**src/rtl/inst_fetch.sv**
```systemverilog
// Instruction fetch unit: drives a two-phase memory read (load pulse, data
// one cycle later), buffers fetched words in a 2-entry {pc, inst} FIFO and
// presents the FIFO head to decode with a valid/ready handshake.
module inst_fetch #(
  parameter logic [31:0] RESET_PC = 32'h0000_0000
) (
  input  logic        clk,
  input  logic        rst_n,
  output logic        load,
  output logic [31:0] addr,
  input  logic [31:0] data,
  input  logic        redirect,
  input  logic [31:0] redirect_pc,
  output logic        inst_valid,
  input  logic        inst_ready,
  output logic [31:0] inst,
  output logic [31:0] inst_pc
);

  typedef enum logic [1:0] {
    IDLE = 2'd0,
    REQ  = 2'd1,
    WAIT = 2'd2
  } state_e;

  state_e state_q, state_d;

  // start_q delays the first request by one cycle after reset release
  logic start_q, start_d;

  logic [31:0] pc_q, pc_d;
  logic        load_q, load_d;
  logic [31:0] addr_q, addr_d;

  logic [1:0][31:0] fifo_pc_q, fifo_pc_d;
  logic [1:0][31:0] fifo_inst_q, fifo_inst_d;
  logic             rd_ptr_q, rd_ptr_d;
  logic             wr_ptr_q, wr_ptr_d;
  logic [1:0]       count_q, count_d;

  logic        inst_valid_q, inst_valid_d;
  logic [31:0] inst_q, inst_d;
  logic [31:0] inst_pc_q, inst_pc_d;

  logic       pop_s;
  logic       push_s;
  logic [1:0] cnt_after_pop_s;
  logic [1:0] cnt_after_push_s;
  logic       room_idle_s;
  logic       room_wait_s;

  // Handshake and room evaluation; count never exceeds 1 while in WAIT,
  // so the post-push count fits in two bits.
  always_comb begin
    pop_s            = inst_valid_q & inst_ready;
    push_s           = (state_q == WAIT) & ~redirect;
    cnt_after_pop_s  = count_q - {1'b0, pop_s};
    cnt_after_push_s = cnt_after_pop_s + 2'd1;
    room_idle_s      = (cnt_after_pop_s < 2'd2);
    room_wait_s      = (cnt_after_push_s < 2'd2);
  end

  // FSM state register
  always_ff @(posedge clk or negedge rst_n) begin
    if (!rst_n) begin
      state_q <= IDLE;
    end else begin
      state_q <= state_d;
    end
  end

  // FSM next-state logic; redirect always parks the FSM in IDLE
  always_comb begin
    state_d = state_q;
    if (redirect) begin
      state_d = IDLE;
    end else begin
      case (state_q)
        IDLE: begin
          if (start_q && room_idle_s) begin
            state_d = REQ;
          end else begin
            state_d = IDLE;
          end
        end
        REQ: begin
          state_d = WAIT;
        end
        WAIT: begin
          if (room_wait_s) begin
            state_d = REQ;
          end else begin
            state_d = IDLE;
          end
        end
        default: begin
          state_d = IDLE;
        end
      endcase
    end
  end

  // Output and datapath next values: pc, FIFO, and registered outputs
  always_comb begin
    start_d     = 1'b1;
    pc_d        = pc_q;
    fifo_pc_d   = fifo_pc_q;
    fifo_inst_d = fifo_inst_q;
    rd_ptr_d    = rd_ptr_q;
    wr_ptr_d    = wr_ptr_q;
    count_d     = count_q;

    if (redirect) begin
      // Flush everything, including a word still in flight
      pc_d     = {redirect_pc[31:2], 2'b00};
      rd_ptr_d = 1'b0;
      wr_ptr_d = 1'b0;
      count_d  = 2'd0;
    end else begin
      if (push_s) begin
        fifo_pc_d[wr_ptr_q]   = pc_q;
        fifo_inst_d[wr_ptr_q] = data;
        wr_ptr_d              = ~wr_ptr_q;
        pc_d                  = pc_q + 32'd4;
      end else begin
        wr_ptr_d = wr_ptr_q;
      end
      if (pop_s) begin
        rd_ptr_d = ~rd_ptr_q;
      end else begin
        rd_ptr_d = rd_ptr_q;
      end
      count_d = count_q + {1'b0, push_s} - {1'b0, pop_s};
    end

    // The address only moves when a request is being launched
    load_d = (state_d == REQ);
    if (state_d == REQ) begin
      addr_d = pc_d;
    end else begin
      addr_d = addr_q;
    end

    inst_valid_d = (count_d != 2'd0);
    inst_d       = fifo_inst_d[rd_ptr_d];
    inst_pc_d    = fifo_pc_d[rd_ptr_d];
  end

  // Datapath and output registers
  always_ff @(posedge clk or negedge rst_n) begin
    if (!rst_n) begin
      start_q      <= 1'b0;
      pc_q         <= RESET_PC;
      load_q       <= 1'b0;
      addr_q       <= RESET_PC;
      fifo_pc_q    <= '0;
      fifo_inst_q  <= '0;
      rd_ptr_q     <= 1'b0;
      wr_ptr_q     <= 1'b0;
      count_q      <= 2'd0;
      inst_valid_q <= 1'b0;
      inst_q       <= 32'd0;
      inst_pc_q    <= 32'd0;
    end else begin
      start_q      <= start_d;
      pc_q         <= pc_d;
      load_q       <= load_d;
      addr_q       <= addr_d;
      fifo_pc_q    <= fifo_pc_d;
      fifo_inst_q  <= fifo_inst_d;
      rd_ptr_q     <= rd_ptr_d;
      wr_ptr_q     <= wr_ptr_d;
      count_q      <= count_d;
      inst_valid_q <= inst_valid_d;
      inst_q       <= inst_d;
      inst_pc_q    <= inst_pc_d;
    end
  end

  assign load       = load_q;
  assign addr       = addr_q;
  assign inst_valid = inst_valid_q;
  assign inst       = inst_q;
  assign inst_pc    = inst_pc_q;

endmodule

```
**config.mk**
```make
export PLATFORM = ihp-sg13g2
export DESIGN_NAME = inst_fetch
export DESIGN_NICKNAME = d
export VERILOG_FILES = /design/src/rtl/inst_fetch.sv
export SDC_FILE = /design/constraint.sdc
export NUM_CORES = 1
export LEC_CHECK = 0
export BUFFER_PORTS_ARGS = -buffer_cell sg13g2_buf_2
export CORE_MARGIN = 24
export CORE_UTILIZATION = 40
export DETAILED_ROUTE_END_ITERATION = 10
export PLACE_DENSITY = 0.65
export SLEW_MARGIN = 15
export SYNTH_ARGS = -nofsm -noshare
export SYNTH_HDL_FRONTEND = slang
export SYNTH_SLANG_ARGS = --single-unit
```
**constraint.sdc**
```tcl
create_clock -name clk -period 1.6 [get_ports clk]
set_input_delay 0.32 -clock clk [delete_from_list [all_inputs] [get_ports clk]]
set_output_delay 0.32 -clock clk [all_outputs]
set_load 0.01 [all_outputs]
```
# Word-level counts from Yosys, hierarchy flattened

Cells that the tools add are included.

Register bits: 265
Input bits: 68
Output and inout bits: 98
Logic and storage cells: 61

Add/sub/neg operators: 5
$lt $le $gt $ge: 5
Eq/ne operators: 3
Multiplexer cells: 23
Bitwise logic cells: 5
Reductions and logical operators: 5

Operator list:

| kind                  | number |
|---|---|
| $mux 64               | 4 |
| $mux 32               | 7 |
| $bwmux 64             | 2 |
| $add 32x3->32 const B | 1 |
| $demux 32 s1          | 1 |
| $mux 1                | 6 |
| $pmux 2 s3            | 1 |
| $eq 2x1->1 const B    | 2 |
| $lt 1x2->1 const B    | 2 |
| $lt 2x2->1 const B    | 2 |
| $mux 2                | 2 |
| $reduce_bool 2->1     | 2 |
| $sub 2x1->2           | 2 |
| $not 1->1             | 3 |
| $add 2x1->2           | 1 |
| $add 2x1->2 const B   | 1 |
| $and 1x1->1           | 2 |
| $eq 2x2->1 const B    | 1 |
| $logic_and 1x1->1     | 2 |
| $logic_not 2->1       | 1 |
| $ge 1x1->1 const B    | 1 |

# Longest topological paths before layout

Gate-level depths: netlist of run 1.

Word-level depth: 9
Mapped depth: 9
Depth with buffers taken out: 5

# Least setup slack after synthesis of run 1

No wires, ideal clock.

Path kind: input -> register
Start point: input port redirect
End point: register addr_q[25] (netlist: addr[25])
Library setup time: 0.122 ns
Arrival time: 1.219 ns
Required time: 1.478 ns
Slack: 0.259 ns
Stages on the path: 9
Path buffers: 4
Path through: buf_4 -> nor2_2 -> nand2b_1 -> nor4_2 -> buf_4 -> or2_1 -> buf_4 -> buf_8 -> mux2_1

Cells in the longest elaborated chain, start to end: 4
Elaborated cells between the ends (all ways): 6
Those cells by class: eq/ne (1); mux (3); bitwise (2)

RTL lines:

| what                 | line | source |
|---|---|---|
| start, declared      | 12   | `input logic redirect,` |
| $not 1->1            | 56   | `push_s = (state_q == WAIT) & ~redirect;` |
| $and 1x1->1          | 56   |  |
| $mux 32              | 120  | `if (push_s) begin` |
| $mux 32              | 113  | `if (redirect) begin` |
| end signal, assigned | 168  | `addr_q <= addr_d;` |
| end, declared        | 33   | `logic [31:0] addr_q, addr_d;` |

Parallel ways exist; a longest one is shown, timed or not.
A chain may end at the register's enable or synchronous reset.

# Worst setup path after layout of run 1

Start point: register pc_q[8]
End point: register addr_q[22] (netlist: addr[22])

Cells in the longest elaborated chain, start to end: 3

RTL lines:

| what                   | line | source |
|---|---|---|
| start, declared        | 31   | `logic [31:0] pc_q, pc_d;` |
| start signal, assigned | 166  | `pc_q <= pc_d;` |
| $add 32x3->32          | 124  | `pc_d = pc_q + 32'd4;` |
| $mux 32                | 120  |  |
| $mux 32                | 113  |  |

Every way passes these cells.

==> flow_results.org, run 1 <==
** Status
- Result of the run :: finished clean

** Synth
- Synthesis produced a netlist with a net count of 860.
- Warnings from Yosys :: 1
- The synthesized netlist occupies a cell area of 20050 um2.
- Synth Instances :: 792
- By instance count, the leading cell after synthesis is sg13g2_dfrbpq_1.
- Flops & latches, synth :: 264
- Ranked by instance count, the synthesized netlist is headed by 264 x sg13g2_dfrbpq_1, 217 x sg13g2_mux2_1, 38 x sg13g2_nand2_1.
- The synthesized design spends more area on one cell type than any other, namely sg13g2_dfrbpq_1.
- Main synth FF type :: sg13g2_dfrbpq_1
- The synthesized design devotes to its leading area cell type 64.50% of total area.
- Unique masters post-synth :: 34
- Leading cell types by total area after synthesis :: sg13g2_dfrbpq_1 65%, sg13g2_mux2_1 20%, sg13g2_nand2_1 1.4%, sg13g2_o21ai_1 1.4%, sg13g2_buf_2 1.3%
- Averaged over all synthesized cells, the footprint is 25.32 um2.
- Proportion of synthesized chip area in sequential cells :: 64.50%

** Placement
- GPL Wtd Cong :: 0.5202
- Post-place setup slack :: 0.09921 ns
- After detailed placement, the design holds a cell count of 1036.
- Buffers placed on the I/O ports in this run total 163.
- After detailed placement, the total cell area comes to 22140 um2.
- Summed over all nets, the half-perimeter wirelength after detailed placement is 28.26 mm.

** Detailed routing
- Routed wire length :: 36.27 mm
- Once detail routing completed, the nets flagged for antenna violations numbered 0.
- In the routed layout, each cell is associated on average with a via count of 6.209.
- Detailed-router iteration count before antenna repair :: 6
- Mean routed wirelength per cell :: 33.43 um
- Number of remaining DRC errors :: 0
- After the first detailed-routing iteration, the DRC count stood at 251.
- Detailed routing inserted a total of 6737 vias.

** Global routing
- GR Metal2 Demand/Resource :: 14.43%
- Number of antenna violations at the first check in global routing :: 0
- Number of global-route vias before repair :: 7622
- Fraction of Metal4 tracks used by global routing :: 0%
- Entering global routing, the biggest net connects 9 pins.
- The first global-routing pass estimated 54.55 mm of wire.
- GRT Max-Usage Layer :: Metal2
- Across every metal layer, demand over resource in global routing totals 6.406%.
- Global routing used 11.45% of the available Metal3 tracks.
- Total gr overflow :: 0

** Clock tree
- After clock tree synthesis, the clock-pin slew on the worst setup and hold paths is 0.03 ns.
- The tree is rooted in a sg13g2_buf_8.
- Number of setup buffers added after CTS :: 0
- TritonCTS clock tree :: built
- Number of gates given a new drive strength after cts :: 0
- At the later pin of the worst-skew pair, clock insertion delay measures 0.30 ns.
- Buffer depth of the longest clock path :: 3
- Depth of the CTS H-tree :: 3
- Inserted Clock Buffers :: 42
- Hold-fix buffers, CTS :: 0
- Clock Sinks :: 264

** Timing
- The smallest clock period supported by the final layout is computed as 1.445 ns.
- Dividing the final minimum period by the clock period gives 90.34%.
- The number of max-fanout violations in the final report was 0.
- Setup TNS :: 0 ns
- For this run, the top clock speed supported by timing is 691.9 MHz.
- The hold violation count in the final report came to 0.
- Slew margin rel. :: 90.04%
- Across the routed clock network, the largest skew measured is 0.007773 ns.
- Setup violations remaining at the end of the flow were counted as 0.
- Unrepaired setup endpoints after global routing :: false
- Slew at the pin closest to its max-slew limit :: 0.2497 ns
- The final number of max-transition violations is 0.
- The worst path meets setup with 0.1546 ns of slack.

** Setup path
- Worst path max stage delay :: 0.36 ns
- CP max stage cell :: sg13g2_or4_1
- The critical path is of the flop to flop type.
- Counting buffers and inverters, the worst setup path is 6 cells deep.
- Together, buffers and inverters on the worst path number 1.
- The worst setup path is captured at a flop.
- Cells along the critical path :: nand2_1, or4_1, buf_8, nor4_2, mux2_1, a21oi_1
- Data required time of the worst path :: 1.77 ns
- STA classifies the critical path startpoint as a flop.
- Of all nets on the critical path, the largest fanout is 8.
- CP Data Arrival Time :: 1.62 ns
- The number of cells on the worst reg-to-reg path is 6.
- Kind of cell adding the most delay to the critical path :: simple AND/OR/NAND/NOR gates

** Pwr
- In this run the static leakage power is 1.747 uW.
- In this run the power density over the cells is 925.6 nW/um2.
- Across the VDD grid, the largest voltage drop is 12.53 mV.

** Die
- Die X :: 271.9 um
- Count of inserted tapcells :: 0
- During I/O placement, the number of pins put on the boundary was 166.
- Die outline height :: 271.9 um
- Standard-cell rows :: 58
- Initial core utilization :: 40.89%
- Area of the core :: 49040 um2
- Die area :: 73920 um2

** Cells and area
- Final non-filler cell area :: 24170 um2
- Filler cell count :: 2632
- The post-route netlist has 25.62% of its cells at a drive strength greater than 1.
- Area growth from synthesis to layout :: 20.52%
- Post-layout net count :: 1148
- Final core occ :: 49.28%
- 0 antenna diodes ended up in the layout.
- Finished Layout Cells :: 1085

** Run
- Max-cap violations :: 0

** Min path
- Worst hold path class :: input pin to flop
- Counting instances, the worst hold path has a depth of 3.
[routing by layer]
metal,vias to the layer above,share of wire (%),wire [um]
Metal2,3122,50,18070
Metal5,-,0,0
Metal1,3557,-,-
Metal4,0,0.71,257
Metal3,58,49,17950
[layout make-up]
type                            count  area [um2]  share of cell area [%]
Sequential cell                   264       12930                   53.52
Inverter                           22       119.8                  0.4955
Timing Repair Buffer              303        2801                   11.59
Tie cell                            1       7.258                 0.03003
Multi-Input combinational cell    446        6278                   25.98
Clock buffer                       49        2027                   8.386
[placed cells by master, fill, tap and decap left out]
master           count
sg13g2_nand2_2       1
sg13g2_xnor2_1      13
sg13g2_buf_4        12
sg13g2_nor3_1       19
sg13g2_or4_1         3
sg13g2_buf_1        87
sg13g2_nand4_1       8
sg13g2_buf_16       40
sg13g2_nor2b_1      14
sg13g2_nand2_1      38
sg13g2_buf_2       194
sg13g2_and4_1        4
sg13g2_buf_8        19
sg13g2_nor2_2        1
sg13g2_nand2b_1      4
sg13g2_xor2_1       10
sg13g2_nand3_1      11
sg13g2_dfrbpq_1    264
sg13g2_o21ai_1      30
sg13g2_nand3b_1      3
sg13g2_nor3_2        1
sg13g2_or2_1         2
sg13g2_inv_1        22
sg13g2_and2_1        5
sg13g2_nor4_2       10
sg13g2_mux2_1      217
sg13g2_a21oi_1      18
sg13g2_a22oi_1       4
sg13g2_nor2_1       20
sg13g2_or3_1         3
sg13g2_and3_1        2
sg13g2_tiehi         1
sg13g2_a221oi_1      2
sg13g2_nor4_1        3
[worst paths after layout]
kind                            startpoint       endpoint  slack (ns)
setup / recovery                   pc_q[8]       addr[22]        0.15
hold / removal             redirect_pc[22]       pc_q[22]        0.20
setup reg to reg                   pc_q[8]       addr[22]        0.15
hold reg to reg              fifo_pc_q[13]  fifo_pc_q[13]        0.29
max in group asynchronous            rst_n  fifo_pc_q[18]        0.57
min in group asynchronous            rst_n       addr[28]        0.29
[metrics by stage]
stage               hold WS, ns  power (uW)
CTS                      0.1679       22570
floorplan                0.2691       14860
detailed placement       0.2857       16570
global route             0.1632       23230
global placement         0.2799       16490
finish                   0.1953       22370
[state kept, by name (all words and copies together), names as in the netlist]
register and cells:
inst_valid 1, addr 32, fifo_pc_q 64, rd_ptr_q 1, pc_q 32, count_q 2, fifo_inst_q 64, state_q 2
start_q 1, inst_pc 32, wr_ptr_q 1, inst 32
[report_power, final]
part | total (uW) | switching (uW) | internal [uW]
combinational | 3760 | 1670 | 2090
sequential | 12600 | 504 | 12100
clock | 5970 | 1940 | 4030
total | 22400 | 4110 | 18300
[tightest hold or removal path, stage by stage]
cell and delay [ns]:
sg13g2_buf_2 0.06, sg13g2_inv_1 0.03, sg13g2_a21oi_1 0.05
[cell families after synthesis]
group | after synthesis | share of synthesized area [%]
xor+xnor | 23 | 1.665
compound gates | 54 | 2.533
flops | 264 | 64.50
buf+inv | 81 | 4.154
other cells | 1 | 0.03620
simple gates | 152 | 7.474
mux | 217 | 19.64
Note: power is estimated with default switching activity, not from simulation.
==> run 2, diff against run 1 <==
--- a/config.mk
+++ b/config.mk
@@ -6,6 +6,7 @@
 export NUM_CORES = 1
 export LEC_CHECK = 0
 export BUFFER_PORTS_ARGS = -buffer_cell sg13g2_buf_2
+export CORE_ASPECT_RATIO = 1.25
 export CORE_MARGIN = 24
 export CORE_UTILIZATION = 40
 export DETAILED_ROUTE_END_ITERATION = 10
==> flow_results.org, run 2 (synthesized netlist as in run 1, its figures left out) <==
** Timing
- Final count of negative-setup-slack endpoints :: 0 (unchanged)
- Final Skew :: 0.008978 ns (+0.001205 ns)
- Setup repair after global routing left no endpoint under its margin.
- Slew margin rel. :: 87.65% (-2.4 points)
- The minimum period implied by the final worst setup slack is 1.455 ns (+0.009655 ns).
- Final number of hold-violating endpoints :: 0 (unchanged)
- The final hold slack was 0.1932 ns (-0.002101 ns).
- The final critical-path share of the clock period is 90.94% (+0.60 points).
- Slew at the pin closest to its max-slew limit :: 0.3096 ns (+0.05987 ns)
- Number of max-fanout violations in the final report :: 0 (unchanged)
- Setup TNS :: 0 ns (unchanged)
- The fmax came to 687.3 MHz (-0.66%).
- The final number of max-transition violations was 0 (unchanged).

** Cells and area
- Final core occ :: 48.95% (-0.32 points)
- Area growth from synthesis to layout :: 20.07%
- Fraction of final layout cells with drive strength greater than 1 :: 24.98% (-0.65 points)
- The area used by sequential logic in the layout came to 12930 um2 (unchanged).
- The count of filler cells inserted in the layout came to 2654 (+0.84%).
- The number of nets in the final layout was 1140 (-0.70%).
- Commonest cells after routing, fill and taps aside :: 264 x sg13g2_dfrbpq_1, 217 x sg13g2_mux2_1, 188 x sg13g2_buf_2, 88 x sg13g2_buf_1, 40 x sg13g2_buf_16
- Area used by multi-input combinational logic :: 6278 um2 (unchanged)
- The largest registers in the layout are fifo_inst_q (64), fifo_pc_q (64).
- Number of antenna repair diodes :: 0 (unchanged)
- Most common cell after layout, fill and taps aside :: sg13g2_dfrbpq_1

** Status
- Result of the run :: finished clean

** Detailed routing
- Via density per instance :: 6.184 (-0.41%)
- The total wire length after detailed routing is 36.48 mm (+0.58%).
- Detailed router's first-iteration violation count :: 261 (+4.0%)
- The per-cell routed wire length is 33.87 um (+1.3%).
- Detailed-router iteration count before antenna repair :: 4 (-2)
- The final routed DRC violation total was 0 (unchanged).
- The count of vias placed by the detailed router is 6660 (-1.1%).
- The number of nets with antenna violations after routing was 0 (unchanged).

** Die
- Area of the core :: 49180 um2 (+0.28%)
- The I/O pin count was 166 (unchanged).
- Count of inserted tapcells :: 0 (unchanged)
- The height of the die was 298.3 um (+9.7%).
- The number of rows in the core area is 65 (+12%).
- The starting utilization of the core area was 40.77% (-0.12 points).
- Die area :: 74060 um2 (+0.18%)
- The chip width came to 248.3 um (-8.7%).

** Setup path
- STA classifies the critical path endpoint as a flop.
- The worst setup path is of the flop to flop kind.
- Crit path max fanout :: 8 (unchanged)
- Data required time of the worst path :: 1.78 ns (about the same)
- Startpoint type of the worst setup path :: flop
- The critical path data arrival time is 1.64 ns (+0.02 ns).

** Global routing
- The total track usage came to 6.471% (+0.066 points).
- Pin count of the biggest net entering global routing :: 9 (unchanged)
- The initial antenna violation count is 0 (unchanged).
- Global-route wire length before repair :: 55.12 mm (+1.1%)
- The via count of the first global-routing pass was 7499 (-1.6%).
- The total congestion overflow after global routing was 0 (unchanged).

** Clock tree
- Number of setup buffers added after CTS :: 0 (unchanged)
- Buffer depth of the longest clock path :: 3 (unchanged)
- Clock latency at the later pin of the worst-skew pair :: 0.30 ns (about the same)
- TritonCTS clock tree :: built
- The number of gates resized after CTS came to 0 (unchanged).
- The cell sitting at the root of the clock tree is a sg13g2_buf_8.
- Depth of the CTS H-tree :: 3 (unchanged)
- Clock Sinks :: 264 (unchanged)
- The number of CTS-inserted buffers was 42 (unchanged).
- The clock-pin slew of the registers on the worst-case setup and hold paths came to 0.03 ns (about the same).
- The number of buffers inserted for hold repair after clock tree synthesis came to 0 (unchanged).

** Placement
- The total of buffers placed on input and output ports was 163 (unchanged).
- HPWL reported at the end of detailed placement :: 28.20 mm (-0.21%)
- The weighted congestion reported at the end of routability-driven placement was 0.5218 (+0.31%).

** Pwr
- Power density over the cells :: 929.5 nW/um2 (+0.43%)
- Worst VDD drop :: 11.25 mV (-10%)
- The leakage power of the design was 1.760 uW (+0.77%).

** Run
- The max-cap check violation count is 0 (unchanged).

** Min path
- Worst hold path class :: input pin to flop
[run 2: cell count changes in the layout (fill, tap and decap cells not counted)]
cell and delta:
sg13g2_buf_2 -6, sg13g2_buf_4 -3, sg13g2_buf_1 +1
[run 2: layout make-up]
| type | count | area share [%] |
|---|---|---|
| Sequential cell | 264 | 53.72 |
| Multi-Input combinational cell | 446 | 26.08 |
| Timing Repair Buffer | 295 | 11.26 |
| Clock buffer | 49 | 8.418 |
| Inverter | 22 | 0.4974 |
| Tie cell | 1 | 0.03015 |
[run 2: worst max-delay path, cell delays in order (launching register included)]
cell and delay, ns:
sg13g2_dfrbpq_1 0.24, sg13g2_buf_1 0.13, sg13g2_nor2b_1 0.11, sg13g2_nand4_1 0.13, sg13g2_o21ai_1 0.09, sg13g2_or2_1 0.31, sg13g2_buf_8 0.17, sg13g2_mux2_1 0.16
[run 2: through the flow]
step	total power (uW)	setup slack [ns]	instances	cell area (um2)
floorplan	14860	0.2593	792	20050
global placement	16500	0.02837	1028	22050
detailed placement	16590	0.002701	1028	22050
CTS	22590	0.1336	1077	24080
global route	23270	0.01495	1077	24080
finish	22380	0.1450	1077	24080
[run 2: worst paths after layout]
path	slack, ns	depth (start not counted)	end	start
min	0.19	3	pc_q[24]	redirect_pc[24]
max in group asynchronous	0.73	3	inst_pc[2]	rst_n
max reg2reg	0.14	7	addr[9]	state_q[1]
max	0.14	7	addr[9]	state_q[1]
min in group asynchronous	0.40	2	inst[23]	rst_n
min reg2reg	0.29	2	fifo_pc_q[21]	fifo_pc_q[21]
[run 2: power breakdown]
| group | switching [uW] | total (uW) | internal, uW |
|---|---|---|---|
| Clock | 1940 | 5970 | 4030 |
| Combinational | 1650 | 3750 | 2100 |
| Sequential | 515 | 12700 | 12100 |
| Total | 4110 | 22400 | 18300 |
[run 2: layer usage]
layer	global-route usage (%)	up-vias	wire (um)
Metal5	0	-	0
Metal4	0	0	192
Metal3	10.62	43	16600
Metal2	15.77	3081	19690
Metal1	-	3536	-
